`src/rtl/qeciphy_gt_status_monitor_if.sv`:
```
// GT status monitor bundle: raw GT flags and sequencer handshake in,
// qualified flags, re-initialisation request and fault log out.
// The master side drives the raw flags (GT wrapper / sequencer side);
// the slave side is the status monitor itself.
interface qeciphy_gt_status_monitor_if;

  logic       gt_power_good_raw_i;
  logic       gt_tx_rst_done_raw_i;
  logic       gt_rx_rst_done_raw_i;
  logic       rst_done_i;
  logic       fault_clr_i;

  logic       gt_power_good_o;
  logic       gt_tx_rst_done_o;
  logic       gt_rx_rst_done_o;
  logic       reinit_req_o;
  logic       link_up_o;
  logic [1:0] fault_cause_o;
  logic [7:0] fault_count_o;

  modport master (
    output gt_power_good_raw_i,
    output gt_tx_rst_done_raw_i,
    output gt_rx_rst_done_raw_i,
    output rst_done_i,
    output fault_clr_i,
    input  gt_power_good_o,
    input  gt_tx_rst_done_o,
    input  gt_rx_rst_done_o,
    input  reinit_req_o,
    input  link_up_o,
    input  fault_cause_o,
    input  fault_count_o
  );

  modport slave (
    input  gt_power_good_raw_i,
    input  gt_tx_rst_done_raw_i,
    input  gt_rx_rst_done_raw_i,
    input  rst_done_i,
    input  fault_clr_i,
    output gt_power_good_o,
    output gt_tx_rst_done_o,
    output gt_rx_rst_done_o,
    output reinit_req_o,
    output link_up_o,
    output fault_cause_o,
    output fault_count_o
  );

endinterface

```
`src/rtl/qeciphy_gt_status_monitor.sv`:
```
// GT status monitor.
// Debounces the three synchronised GT status flags, supervises link
// bring-up with a watchdog, and watches for loss of GT status once the
// reset sequencer reports completion. Any timeout or status loss pulses
// reinit_req for HOLD_CYCLES cycles so the sequencer restarts from scratch,
// and the cause is kept in a small sticky fault log.
module qeciphy_gt_status_monitor #(
  parameter int FILTER_CYCLES  = 16,
  parameter int TIMEOUT_CYCLES = 65536,
  parameter int HOLD_CYCLES    = 64
) (
  input logic                         axis_clk_i,
  input logic                         axis_rst_i,
  qeciphy_gt_status_monitor_if.slave  gt_if
);

  // Counter widths: just wide enough for (parameter - 1), never below 1 bit.
  localparam int FCW = (FILTER_CYCLES  > 1) ? $clog2(FILTER_CYCLES)  : 1;
  localparam int TW  = (TIMEOUT_CYCLES > 1) ? $clog2(TIMEOUT_CYCLES) : 1;
  localparam int HW  = (HOLD_CYCLES    > 1) ? $clog2(HOLD_CYCLES)    : 1;

  localparam logic [FCW-1:0] FILT_MAX  = FCW'(FILTER_CYCLES - 1);
  localparam logic [TW-1:0]  TIMER_MAX = TW'(TIMEOUT_CYCLES - 1);
  localparam logic [HW-1:0]  HOLD_MAX  = HW'(HOLD_CYCLES - 1);

  // Flag positions inside the filter vectors.
  localparam int FLAG_PG = 0;
  localparam int FLAG_TX = 1;
  localparam int FLAG_RX = 2;

  localparam logic [1:0] CAUSE_TIMEOUT = 2'b01;
  localparam logic [1:0] CAUSE_LOSS    = 2'b10;

  typedef enum logic [1:0] {
    ST_IDLE,
    ST_WAIT_DONE,
    ST_RUNNING,
    ST_REINIT
  } state_t;

  logic [2:0]          rawFlags;
  logic [2:0][FCW-1:0] filtCnt_q;
  logic [2:0][FCW-1:0] filtCnt_d;
  logic [2:0]          filtFlag_q;
  logic [2:0]          filtFlag_d;

  state_t              state_q;
  logic [TW-1:0]       timer_q;
  logic [HW-1:0]       hold_q;
  logic                linkUp_q;
  logic                reinitReq_q;
  logic [1:0]          faultCause_q;
  logic [7:0]          faultCount_q;
  logic [7:0]          faultCount_d;
  logic                allFlagsUp;

  assign rawFlags = {gt_if.gt_rx_rst_done_raw_i,
                     gt_if.gt_tx_rst_done_raw_i,
                     gt_if.gt_power_good_raw_i};

  // Filter next-state: a low sample clears at once, a high run has to last
  // FILTER_CYCLES edges before the filtered flag is believed.
  always_comb begin
    filtCnt_d  = filtCnt_q;
    filtFlag_d = filtFlag_q;
    for (int i = 0; i < 3; i++) begin
      if (!rawFlags[i]) begin
        filtCnt_d[i]  = '0;
        filtFlag_d[i] = 1'b0;
      end else if (filtCnt_q[i] == FILT_MAX) begin
        filtFlag_d[i] = 1'b1;
      end else begin
        filtCnt_d[i] = filtCnt_q[i] + 1'b1;
      end
    end
  end

  // Filter registers; they keep running in every FSM state.
  always_ff @(posedge axis_clk_i) begin
    if (axis_rst_i) begin
      filtCnt_q  <= '0;
      filtFlag_q <= '0;
    end else begin
      filtCnt_q  <= filtCnt_d;
      filtFlag_q <= filtFlag_d;
    end
  end

  // Saturating increment used whenever a fault is logged.
  always_comb begin
    faultCount_d = (faultCount_q == 8'hFF) ? 8'hFF : faultCount_q + 8'd1;
  end

  assign allFlagsUp = &filtFlag_q;

  // Bring-up supervisor: state, watchdog, re-init hold and fault log.
  // Outputs are registered alongside each transition so nothing from the
  // inputs reaches the outputs combinationally.
  always_ff @(posedge axis_clk_i) begin
    if (axis_rst_i) begin
      state_q      <= ST_IDLE;
      timer_q      <= '0;
      hold_q       <= '0;
      linkUp_q     <= 1'b0;
      reinitReq_q  <= 1'b0;
      faultCause_q <= 2'b00;
      faultCount_q <= 8'd0;
    end else begin
      // A clear request is overridden by a fault logged on the same edge,
      // because the later non-blocking assignment below wins.
      if (gt_if.fault_clr_i) begin
        faultCause_q <= 2'b00;
      end

      case (state_q)
        ST_IDLE: begin
          if (filtFlag_q[FLAG_PG]) begin
            state_q <= ST_WAIT_DONE;
            timer_q <= '0;
          end
        end

        ST_WAIT_DONE: begin
          if (!filtFlag_q[FLAG_PG]) begin
            state_q <= ST_IDLE;
          end else if (gt_if.rst_done_i) begin
            state_q  <= ST_RUNNING;
            linkUp_q <= 1'b1;
          end else if (timer_q == TIMER_MAX) begin
            state_q      <= ST_REINIT;
            reinitReq_q  <= 1'b1;
            hold_q       <= '0;
            faultCause_q <= CAUSE_TIMEOUT;
            faultCount_q <= faultCount_d;
          end else begin
            timer_q <= timer_q + 1'b1;
          end
        end

        ST_RUNNING: begin
          if (!allFlagsUp) begin
            state_q      <= ST_REINIT;
            linkUp_q     <= 1'b0;
            reinitReq_q  <= 1'b1;
            hold_q       <= '0;
            faultCause_q <= CAUSE_LOSS;
            faultCount_q <= faultCount_d;
          end else if (!gt_if.rst_done_i) begin
            // Sequencer was reset from elsewhere: wait for it again, no fault.
            state_q  <= ST_WAIT_DONE;
            linkUp_q <= 1'b0;
            timer_q  <= '0;
          end
        end

        ST_REINIT: begin
          if (hold_q == HOLD_MAX) begin
            state_q     <= ST_IDLE;
            reinitReq_q <= 1'b0;
          end else begin
            hold_q <= hold_q + 1'b1;
          end
        end

        default: begin
          state_q     <= ST_IDLE;
          linkUp_q    <= 1'b0;
          reinitReq_q <= 1'b0;
        end
      endcase
    end
  end

  assign gt_if.gt_power_good_o  = filtFlag_q[FLAG_PG];
  assign gt_if.gt_tx_rst_done_o = filtFlag_q[FLAG_TX];
  assign gt_if.gt_rx_rst_done_o = filtFlag_q[FLAG_RX];
  assign gt_if.reinit_req_o     = reinitReq_q;
  assign gt_if.link_up_o        = linkUp_q;
  assign gt_if.fault_cause_o    = faultCause_q;
  assign gt_if.fault_count_o    = faultCount_q;

endmodule

```
`src/flat_wrapper.sv`:
```
// flat-port wrapper written by rule: the top's interface ports become plain ports
module qeciphy_gt_status_monitor_flat 
#(
  parameter int FILTER_CYCLES  = 16,
  parameter int TIMEOUT_CYCLES = 65536,
  parameter int HOLD_CYCLES    = 64
)
  (axis_clk_i, axis_rst_i, gt_if_gt_power_good_raw_i, gt_if_gt_tx_rst_done_raw_i, gt_if_gt_rx_rst_done_raw_i, gt_if_rst_done_i, gt_if_fault_clr_i, gt_if_gt_power_good_o, gt_if_gt_tx_rst_done_o, gt_if_gt_rx_rst_done_o, gt_if_reinit_req_o, gt_if_link_up_o, gt_if_fault_cause_o, gt_if_fault_count_o);
  qeciphy_gt_status_monitor_if gt_if_i ();
  input logic axis_clk_i;
  input logic axis_rst_i;
  input wire logic [$bits(gt_if_i.gt_power_good_raw_i)-1:0] gt_if_gt_power_good_raw_i;
  input wire logic [$bits(gt_if_i.gt_tx_rst_done_raw_i)-1:0] gt_if_gt_tx_rst_done_raw_i;
  input wire logic [$bits(gt_if_i.gt_rx_rst_done_raw_i)-1:0] gt_if_gt_rx_rst_done_raw_i;
  input wire logic [$bits(gt_if_i.rst_done_i)-1:0] gt_if_rst_done_i;
  input wire logic [$bits(gt_if_i.fault_clr_i)-1:0] gt_if_fault_clr_i;
  output wire logic [$bits(gt_if_i.gt_power_good_o)-1:0] gt_if_gt_power_good_o;
  output wire logic [$bits(gt_if_i.gt_tx_rst_done_o)-1:0] gt_if_gt_tx_rst_done_o;
  output wire logic [$bits(gt_if_i.gt_rx_rst_done_o)-1:0] gt_if_gt_rx_rst_done_o;
  output wire logic [$bits(gt_if_i.reinit_req_o)-1:0] gt_if_reinit_req_o;
  output wire logic [$bits(gt_if_i.link_up_o)-1:0] gt_if_link_up_o;
  output wire logic [$bits(gt_if_i.fault_cause_o)-1:0] gt_if_fault_cause_o;
  output wire logic [$bits(gt_if_i.fault_count_o)-1:0] gt_if_fault_count_o;
  assign gt_if_i.gt_power_good_raw_i = gt_if_gt_power_good_raw_i;
  assign gt_if_i.gt_tx_rst_done_raw_i = gt_if_gt_tx_rst_done_raw_i;
  assign gt_if_i.gt_rx_rst_done_raw_i = gt_if_gt_rx_rst_done_raw_i;
  assign gt_if_i.rst_done_i = gt_if_rst_done_i;
  assign gt_if_i.fault_clr_i = gt_if_fault_clr_i;
  assign gt_if_gt_power_good_o = gt_if_i.gt_power_good_o;
  assign gt_if_gt_tx_rst_done_o = gt_if_i.gt_tx_rst_done_o;
  assign gt_if_gt_rx_rst_done_o = gt_if_i.gt_rx_rst_done_o;
  assign gt_if_reinit_req_o = gt_if_i.reinit_req_o;
  assign gt_if_link_up_o = gt_if_i.link_up_o;
  assign gt_if_fault_cause_o = gt_if_i.fault_cause_o;
  assign gt_if_fault_count_o = gt_if_i.fault_count_o;
  qeciphy_gt_status_monitor #(.FILTER_CYCLES(FILTER_CYCLES), .TIMEOUT_CYCLES(TIMEOUT_CYCLES), .HOLD_CYCLES(HOLD_CYCLES)) u_core (.axis_clk_i(axis_clk_i), .axis_rst_i(axis_rst_i), .gt_if(gt_if_i));
endmodule
```
`config.mk`:
```
export PLATFORM = ihp-sg13g2
export DESIGN_NAME = qeciphy_gt_status_monitor_flat
export DESIGN_NICKNAME = d
export VERILOG_FILES = /design/src/rtl/qeciphy_gt_status_monitor_if.sv /design/src/rtl/qeciphy_gt_status_monitor.sv /design/src/flat_wrapper.sv
export SDC_FILE = /design/constraint.sdc
export NUM_CORES = 1
export LEC_CHECK = 0
export BUFFER_PORTS_ARGS = -buffer_cell sg13g2_buf_2
export CORE_UTILIZATION = 59
export CTS_CLUSTER_DIAMETER = 100
export DETAILED_ROUTE_END_ITERATION = 7
export HOLD_SLACK_MARGIN = 0.15
export PLACE_DENSITY = 0.79
export SLEW_MARGIN = 20
export SYNTH_ARGS = -nofsm -noshare
export SYNTH_HDL_FRONTEND = slang
export SYNTH_SLANG_ARGS = --single-unit
```
`constraint.sdc`:
```
create_clock -name axis_clk_i -period 1.7 [get_ports axis_clk_i]
set_clock_uncertainty 0.2 [all_clocks]
set_input_delay 0.255 -clock axis_clk_i [delete_from_list [all_inputs] [get_ports axis_clk_i]]
set_output_delay 0.255 -clock axis_clk_i [all_outputs]
set_load 0.05 [all_outputs]
```
==> impl_metrics.tcl, run 1 <==
set metrics [dict create \
    status "complete, no violations" \
    finalCriticalPeriod_ns 1.62 \
    synth_top_cell_by_area "dfrbpq_1" \
    gp_congestion 0.474 \
    yosysUniqueCellTypes 29 \
    area_growth_pct 28.2 \
    grt_pass1_vias 2496 \
    cts_tree "done" \
    hpwl_um 5850 \
    setup_violations 0 \
    synth_cells 307 \
    drv_cap 0 \
    start_util 0.624 \
    io_pins 22 \
    die_area_um2 16000 \
    post_drt_via_cell_ratio 5.65 \
    slew_violations 0 \
    min_path_type "reg -> reg" \
    syn_avg_cell_area_um2 16.0 \
    ys_seq_elements 51 \
    cp-end-kind "flip-flop" \
    drv_fanout 0 \
    nNetsFinal 443 \
    synth_ff_type "dfrbpq_1" \
    grt_max_degree 9 \
    antenna_cells 0 \
    grt_usage 0.0764 \
    htreeDepth 3 \
    worstPathMaxFanout 6 \
    clock-sinks 51 \
    port_buffers 21 \
    dr.first_iter.drc_count 102 \
    synth.top_cell.area_share 0.507 \
    irDropWorstVdd_mv 5.50 \
    antenna_found_initial 0 \
    tap_cells 0 \
    required_ns 1.61 \
    clock_latency_ns 0.23 \
    drive_gt1_frac 0.0957 \
    finalSetupTns_ns 0 \
    clock_path_buffers 2 \
    synthTopCellsByCount "dfrbpq_1, a21oi_1, nor3_1, inv_1, nand3_1" \
    p_leak_uw 0.133 \
    finalWirelength_um 8360 \
    cts_made_buffers 9 \
    power_density_nw_per_um2 340 \
    cts-root-buf "buf_4" \
    max_freq_mhz 619 \
    path_clk_slew_ns 0.05 \
    drc 0 \
    num_vias 2482 \
    synth.area.top_cells "dfrbpq_1, a21oi_1, nor3_1" \
    stdcell_count 439 \
    hp-start "u_core.timer_q[2]" \
    dp.cells 390 \
    ys_seq_area_frac 0.507 \
    die_h_um 126 \
    cp-startpoint "axis_rst_i" \
    r2r-start "u_core.state_q[1]" \
    wl_per_cell_um 19.1 \
    first_pass_iters 4 \
    rsz0062_at_grt "no" \
    core_area_um2 7890 \
    hold_viol 0 \
    cp-start-kind "input pin" \
    worst_pin_slew_ns 0.280 \
    rows 23 \
    die_w_um 126 \
    route.antenna.remaining_nets 0 \
    grt_pass1_wl_um 13900 \
    ys_warn_count 1 \
    crit_type "in -> reg" \
    postCtsSetupBuffers 0 \
    cp.arrival_ns 1.53 \
    post-synth-top-count-cell "dfrbpq_1" \
    finalCritPeriodShare 0.951 \
    syn_area_um2 4920 \
    overflow 0 \
    slew_headroom 0.888 \
]
[kinds of logic after synthesis]
logic type	count (synthesis)	share of synthesized area
AO/OA/AOI/OAI	77	0.152
multiplexers	6	0.0221
flip-flops	51	0.507
AND/OR/NAND/NOR	140	0.270
other	1	0.00147
buffers and inverters	32	0.0472
[cell type report]
class                           count  area, um^2
Clock buffer                        9         131
Clock inverter                      5        27.2
Fill cell                         330        1580
Inverter                           21         114
Multi-Input combinational cell    223        2200
Sequential cell                    51        2500
Tie cell                           51         370
Timing Repair Buffer               79         967
[report_power, final]
group          internal [uW]  switching, uW
combinational           25.7           34.9
clock                    204            253
sequential              1620           5.55
total                   1850            294
[critical path, cell delays in order]
cell and delay, ns:
dlygate4sd3_1 0.36, buf_2 0.11, buf_2 0.12, nand2b_2 0.16, nor3_1 0.14, dlygate4sd3_1 0.40
[path summary, 6_finish.rpt]
| kind | end | slack, ns | depth (start not counted) |
|---|---|---|---|
| max reg2reg | u_core.timer_q[11] | 0.12 | 6 |
| min | u_core.timer_q[2] | 0.15 | 2 |
| max | u_core.filtCnt_q[9] | 0.08 | 6 |
| min reg2reg | u_core.timer_q[2] | 0.15 | 2 |
[sequential cells by signal, summed over array words and instances (netlist names)]
register / cells
u_core.filtCnt_q: 12
u_core.state_q: 2
u_core.timer_q: 16
u_core.gt_if.fault_cause_o: 2
u_core.filtFlag_q: 3
u_core.hold_q: 6
u_core.gt_if.fault_count_o: 8
u_core.gt_if.link_up_o: 1
u_core.gt_if.reinit_req_o: 1
[through the flow]
stage,power [uW],hold slack (ns),setup slack (ns),instance area [um^2],utilization
final,2150,0.149,0.0836,6310,0.800
after floorplan,1680,0.0618,0.137,5290,-
after global routing,2220,0.163,0.00399,6310,0.800
after global placement,1700,0.0734,0.126,5560,0.705
after detailed placement,1700,0.0919,0.100,5560,0.705
after CTS,2160,0.151,0.107,6290,0.798
[metal layers]
metal   up-vias  GRT usage  wire (um)
Metal1     1343          -          -
Metal2     1090      0.198       4510
Metal3       49      0.117       3580
Metal4        0          0        274
Metal5        -          0          0
[layout by cell type (no fill, tap or decap), drive strengths merged]
cell type,Yosys,routed
dlygate4sd3,0,35
nand4,7,7
nor2b,4,4
a21o,4,4
inv,21,26
o21ai,20,20
nor2,19,19
nor4,5,5
nand2b,9,9
a21oi,47,47
buf,11,53
nand3,21,21
nor3,23,23
nand3b,2,2
and2,9,9
nand2,16,16
mux2,6,6
and3,7,7
tiehi,1,51
or4,1,1
dfrbpq,51,51
or3,10,10
a221oi,6,6
and4,2,2
or2,5,5
[timing repair]
action,CTS,global route
setup endpoints to repair,0,7
resized for setup,0,3
hold buffers,35,0
hold endpoints to repair,37,0
No activity file was read; power rests on OpenSTA's default activity.
==> inputs of run 2 (changes only) <==
clock period = 1.75 ns   (was 1.7 ns; I/O delays follow)
==> impl_metrics.tcl, run 2 (synthesized netlist as in run 1, its figures left out) <==
set metrics [dict create \
    slew_headroom 0.873 \
    cts_tree "done" \
    finalSetupTns_ns 0 \
    finalWirelength_um 8750 \
    finalCriticalPeriod_ns 1.72 \
    crit_type "in -> reg" \
    seq_power_share 0.754 \
    overflow 0 \
    multi_input_area_um2 2190 \
    cts-root-buf "buf_4" \
    clkPwrFrac 0.216 \
    path_clk_slew_ns 0.05 \
    status "complete, no violations" \
    p_comb_frac 0.030 \
    die_area_um2 16000 \
    antenna_cells 0 \
    slew_violations 0 \
    clock_path_buffers 2 \
    final_cell_mix "dfrbpq_1, tiehi, a21oi_1" \
    clock-sinks 51 \
    grt_usage 0.0813 \
    p_leak_uw 0.138 \
    core_area_um2 7890 \
    critPathSlowestCell "dlygate4sd3_1" \
    rows 23 \
    num_vias 2550 \
    area_growth_pct 28.0 \
    fin_ws_ns 0.0347 \
    htreeDepth 3 \
    drv_fanout 0 \
    drive_gt1_frac 0.0837 \
    grt_pass1_wl_um 14900 \
    dr.first_iter.drc_count 167 \
    io_pins 22 \
    dp_slack_ns 0.0539 \
    hpwl_um 5760 \
    path_common_cell "dlygate4sd3_1" \
    largest_register_ffs 16 \
    cpPeakStageDelay_ns 0.45 \
    wl_per_cell_um 19.8 \
    antenna_found_initial 0 \
    setup_violations 0 \
    die_w_um 126 \
    path_cells "dlygate4sd3_1 -> buf_2 -> nand2b_1 -> dlygate4sd3_1 -> a21oi_1 -> dlygate4sd3_1" \
    gp_congestion 0.478 \
    rsz0062_at_grt "no" \
    max_freq_mhz 583 \
    internal-power_uw 1800 \
    nFillCells 305 \
    route.antenna.remaining_nets 0 \
    irDropWorstVdd_mv 3.29 \
    clock_latency_ns 0.23 \
    drv_cap 0 \
    cp-start-kind "input pin" \
    grt_max_degree 9 \
    p_sw_frac 0.141 \
    tap_cells 0 \
    drc 0 \
    required_ns 1.67 \
    nNetsFinal 446 \
    layout.area.seq_um2 2500 \
    port_buffers 21 \
    p_sw_uw 295 \
    cp.arrival_ns 1.63 \
    start_util 0.624 \
    first_pass_iters 4 \
    worstPathMaxFanout 5 \
    cts_made_buffers 9 \
    worst_pin_slew_ns 0.319 \
    min_delay_path_depth 3 \
    rr_worst_depth 6 \
    die_h_um 126 \
    grt_pass1_vias 2523 \
    cp-end-kind "flip-flop" \
    top_register "u_core.timer_q" \
    finalCritPeriodShare 0.980 \
    min_path_type "in -> reg" \
    post_drt_via_cell_ratio 5.77 \
    hold_viol 0 \
    power_density_nw_per_um2 333 \
]
[run 2: cell count changes in the layout (fill, tap and decap cells not counted), moves of 2 or more]
| cell | change |
|---|---|
| buf_1 | +6 |
| buf_8 | -2 |
| buf_2 | -3 |
| dlygate4sd3_1 | +2 |
[run 2: path summary, 6_finish.rpt]
kind	startpoint	slack [ns]	endpoint
setup / recovery	gt_if_gt_power_good_raw_i	0.03	u_core.filtCnt_q[3]
hold / removal	axis_rst_i	0.14	u_core.filtCnt_q[11]
setup reg to reg	u_core.timer_q[1]	0.14	u_core.gt_if.fault_count_o[2]
hold reg to reg	u_core.hold_q[1]	0.15	u_core.hold_q[2]
[run 2: layout make-up]
class,count,area share
sequential,51,0.396
timing repair buffer,82,0.154
tie,51,0.0587
clock inverter,5,0.00432
inverter,21,0.0181
multi-input combinational,223,0.348
clock buffer,9,0.0207
[run 2: layer usage]
metal / wire length [um] / share of wire / global-route usage
Metal2: 4840 / 0.55 / 0.214
Metal3: 3690 / 0.42 / 0.121
Metal4: 220 / 0.025 / 0.00119
Metal5: 2 / 0.00023 / 0
[run 2: what timing repair did]
action | in CTS | in global routing
hold buffers | 39 | 0
hold endpoints to repair | 35 | 0
setup buffers | 0 | 0
resized for setup | 0 | 2
endpoints found under the setup margin | 0 | 6
[run 2: metrics by stage]
| step | instances | cell area [um^2] | total power [uW] | util | hold WS [ns] |
|---|---|---|---|---|---|
| after floorplan | 357 | 5290 | 1630 | - | 0.0618 |
| after global placement | 391 | 5530 | 1640 | 0.702 | 0.0759 |
| after detailed placement | 391 | 5530 | 1640 | 0.702 | 0.0796 |
| after CTS | 444 | 6330 | 2100 | 0.802 | 0.151 |
| after global routing | 442 | 6300 | 2160 | 0.799 | 0.156 |
| final | 442 | 6300 | 2100 | 0.799 | 0.139 |
[run 2: critical path: cells and delay by family]
family                 cells  cell delay, ns
AO/OA/AOI/OAI              1            0.08
buffers and inverters      4            1.23
AND/OR/NAND/NOR            1            0.06
[run 2: power groups by stage]
| stage | Combinational (uW) | Clock (uW) | Sequential (uW) |
|---|---|---|---|
| after floorplan | 30.1 | 0 | 1600 |
| after CTS | 62.5 | 461 | 1580 |
| after global placement | 40.0 | 0 | 1600 |
| final | 63.7 | 453 | 1580 |
| after global routing | 71.1 | 512 | 1580 |
| after detailed placement | 40.5 | 0 | 1600 |
==> inputs of run 3 (changes only) <==
MAX_ROUTING_LAYER = Metal4   (was default)
SLEW_MARGIN = 30   (was 20)
TNS_END_PERCENT = 1   (was default)
==> impl_metrics.tcl, run 3 (synthesized netlist as in run 1, its figures left out) <==
set metrics [dict create \
    p_leak_uw 0.136 \
    path_clk_slew_ns 0.05 \
    cp-end-kind "flip-flop" \
    clock-sinks 51 \
    finalCritPeriodShare 0.977 \
    dr_wl_metal4_um 280 \
    required_ns 1.66 \
    wl_metal3_um 3710 \
    nNetsFinal 448 \
    irDropWorstVdd_mv 3.29 \
    cts-root-buf "buf_4" \
    min_delay_path_depth 2 \
    drc 0 \
    worst_pin_slew_ns 0.305 \
    htreeDepth 3 \
    post_drt_via_cell_ratio 5.73 \
    path_common_cell "dlygate4sd3_1" \
    io_pins 22 \
    finalSetupTns_ns 0 \
    rsz0062_at_grt "no" \
    cp.arrival_ns 1.62 \
    largest_register_ffs 16 \
    slew_violations 0 \
    core_area_um2 7890 \
    clock_latency_ns 0.23 \
    final_cell_mix "dfrbpq_1, tiehi, a21oi_1" \
    num_vias 2542 \
    grt_pass1_wl_um 14900 \
    antenna_cells 0 \
    setup_violations 0 \
    first_pass_iters 4 \
    slew_headroom 0.878 \
    start_util 0.624 \
    power_density_nw_per_um2 331 \
    gp_congestion 0.596 \
    stdcell_count 444 \
    route.antenna.remaining_nets 0 \
    metal2_length_um 4660 \
    drv_fanout 0 \
    fin_util 0.803 \
    min_path_type "reg -> reg" \
    grt_usage 0.113 \
    path_cells "dlygate4sd3_1 -> buf_2 -> nand2b_1 -> dlygate4sd3_1 -> a21oi_1 -> dlygate4sd3_1" \
    dr.first_iter.drc_count 155 \
    overflow 0 \
    totalPowerFinal_uw 2100 \
    grt_pass1_vias 2541 \
    rows 23 \
    wl_per_cell_um 19.5 \
    rr_worst_depth 6 \
    die_h_um 126 \
    hpwl_um 5760 \
    cts_tree "done" \
    top_register "u_core.timer_q" \
    die_area_um2 16000 \
    finalCriticalPeriod_ns 1.71 \
    worstPathMaxFanout 5 \
    critPathSlowestCell "dlygate4sd3_1" \
    grt_max_degree 9 \
    hold-worst-slack_ns 0.148 \
    antenna_found_initial 0 \
    finalWirelength_um 8660 \
    cpPeakStageDelay_ns 0.44 \
    crit_type "in -> reg" \
    area_growth_pct 28.6 \
    drv_cap 0 \
    clock_path_buffers 2 \
    die_w_um 126 \
    hold_viol 0 \
    dp.cells 391 \
    cts_made_buffers 9 \
    drive_gt1_frac 0.0833 \
    status "complete, no violations" \
    nFillCells 304 \
    cp-start-kind "input pin" \
    max_freq_mhz 585 \
    port_buffers 21 \
    tap_cells 0 \
]
==> run 3: timing repair <==
| item | CTS | global route |
|---|---|---|
| hold buffers | 39 | 0 |
| setup buffers | 0 | 0 |
| endpoints found under the setup margin | 0 | 6 |
| gates resized for setup | 0 | 4 |
| endpoints found under the hold margin | 35 | 0 |
==> run 3: cell type report <==
type                            count  area (um^2)  area share
Tie cell                           51          370      0.0585
Clock buffer                        9          131      0.0206
Timing Repair Buffer               84          998       0.158
Sequential cell                    51         2500       0.395
Clock inverter                      5         27.2     0.00430
Inverter                           21          114      0.0181
Multi-Input combinational cell    223         2190       0.346
==> run 3: final timing paths <==
check / startpoint / slack [ns] / end
worst max-delay path: gt_if_gt_power_good_raw_i / 0.04 / u_core.filtCnt_q[3]
worst min-delay path: u_core.hold_q[1] / 0.15 / u_core.hold_q[2]
worst max register to register: u_core.timer_q[1] / 0.17 / u_core.hold_q[2]
worst min register to register: u_core.hold_q[1] / 0.15 / u_core.hold_q[2]
==> run 3: report_power, final <==
part           internal, uW  total (uW)  switching (uW)
sequential             1580        1580            4.90
clock                   198         449             251
combinational          30.2        65.5            35.3
total                  1810        2100             291
==> run 3: metal layers <==
metal / GRT usage / share of wire / up-vias
Metal1: - / - / 1358
Metal2: 0.212 / 0.54 / 1132
Metal3: 0.121 / 0.43 / 52
Metal4: 0.00209 / 0.032 / 0
Metal5: - / 0 / -
==> run 3: metrics by stage <==
step	instance area, um^2	setup WS, ns
floorplan	5290	0.179
global placement	5530	0.103
detailed placement	5530	0.0539
CTS	6330	0.0740
global route	6330	0.00140
finish	6330	0.0406
==> run 3: worst max-delay path, delay by kind of cell <==
family | cells | cell delay [ns]
compound gates | 1 | 0.08
buf+inv | 4 | 1.22
simple gates | 1 | 0.05
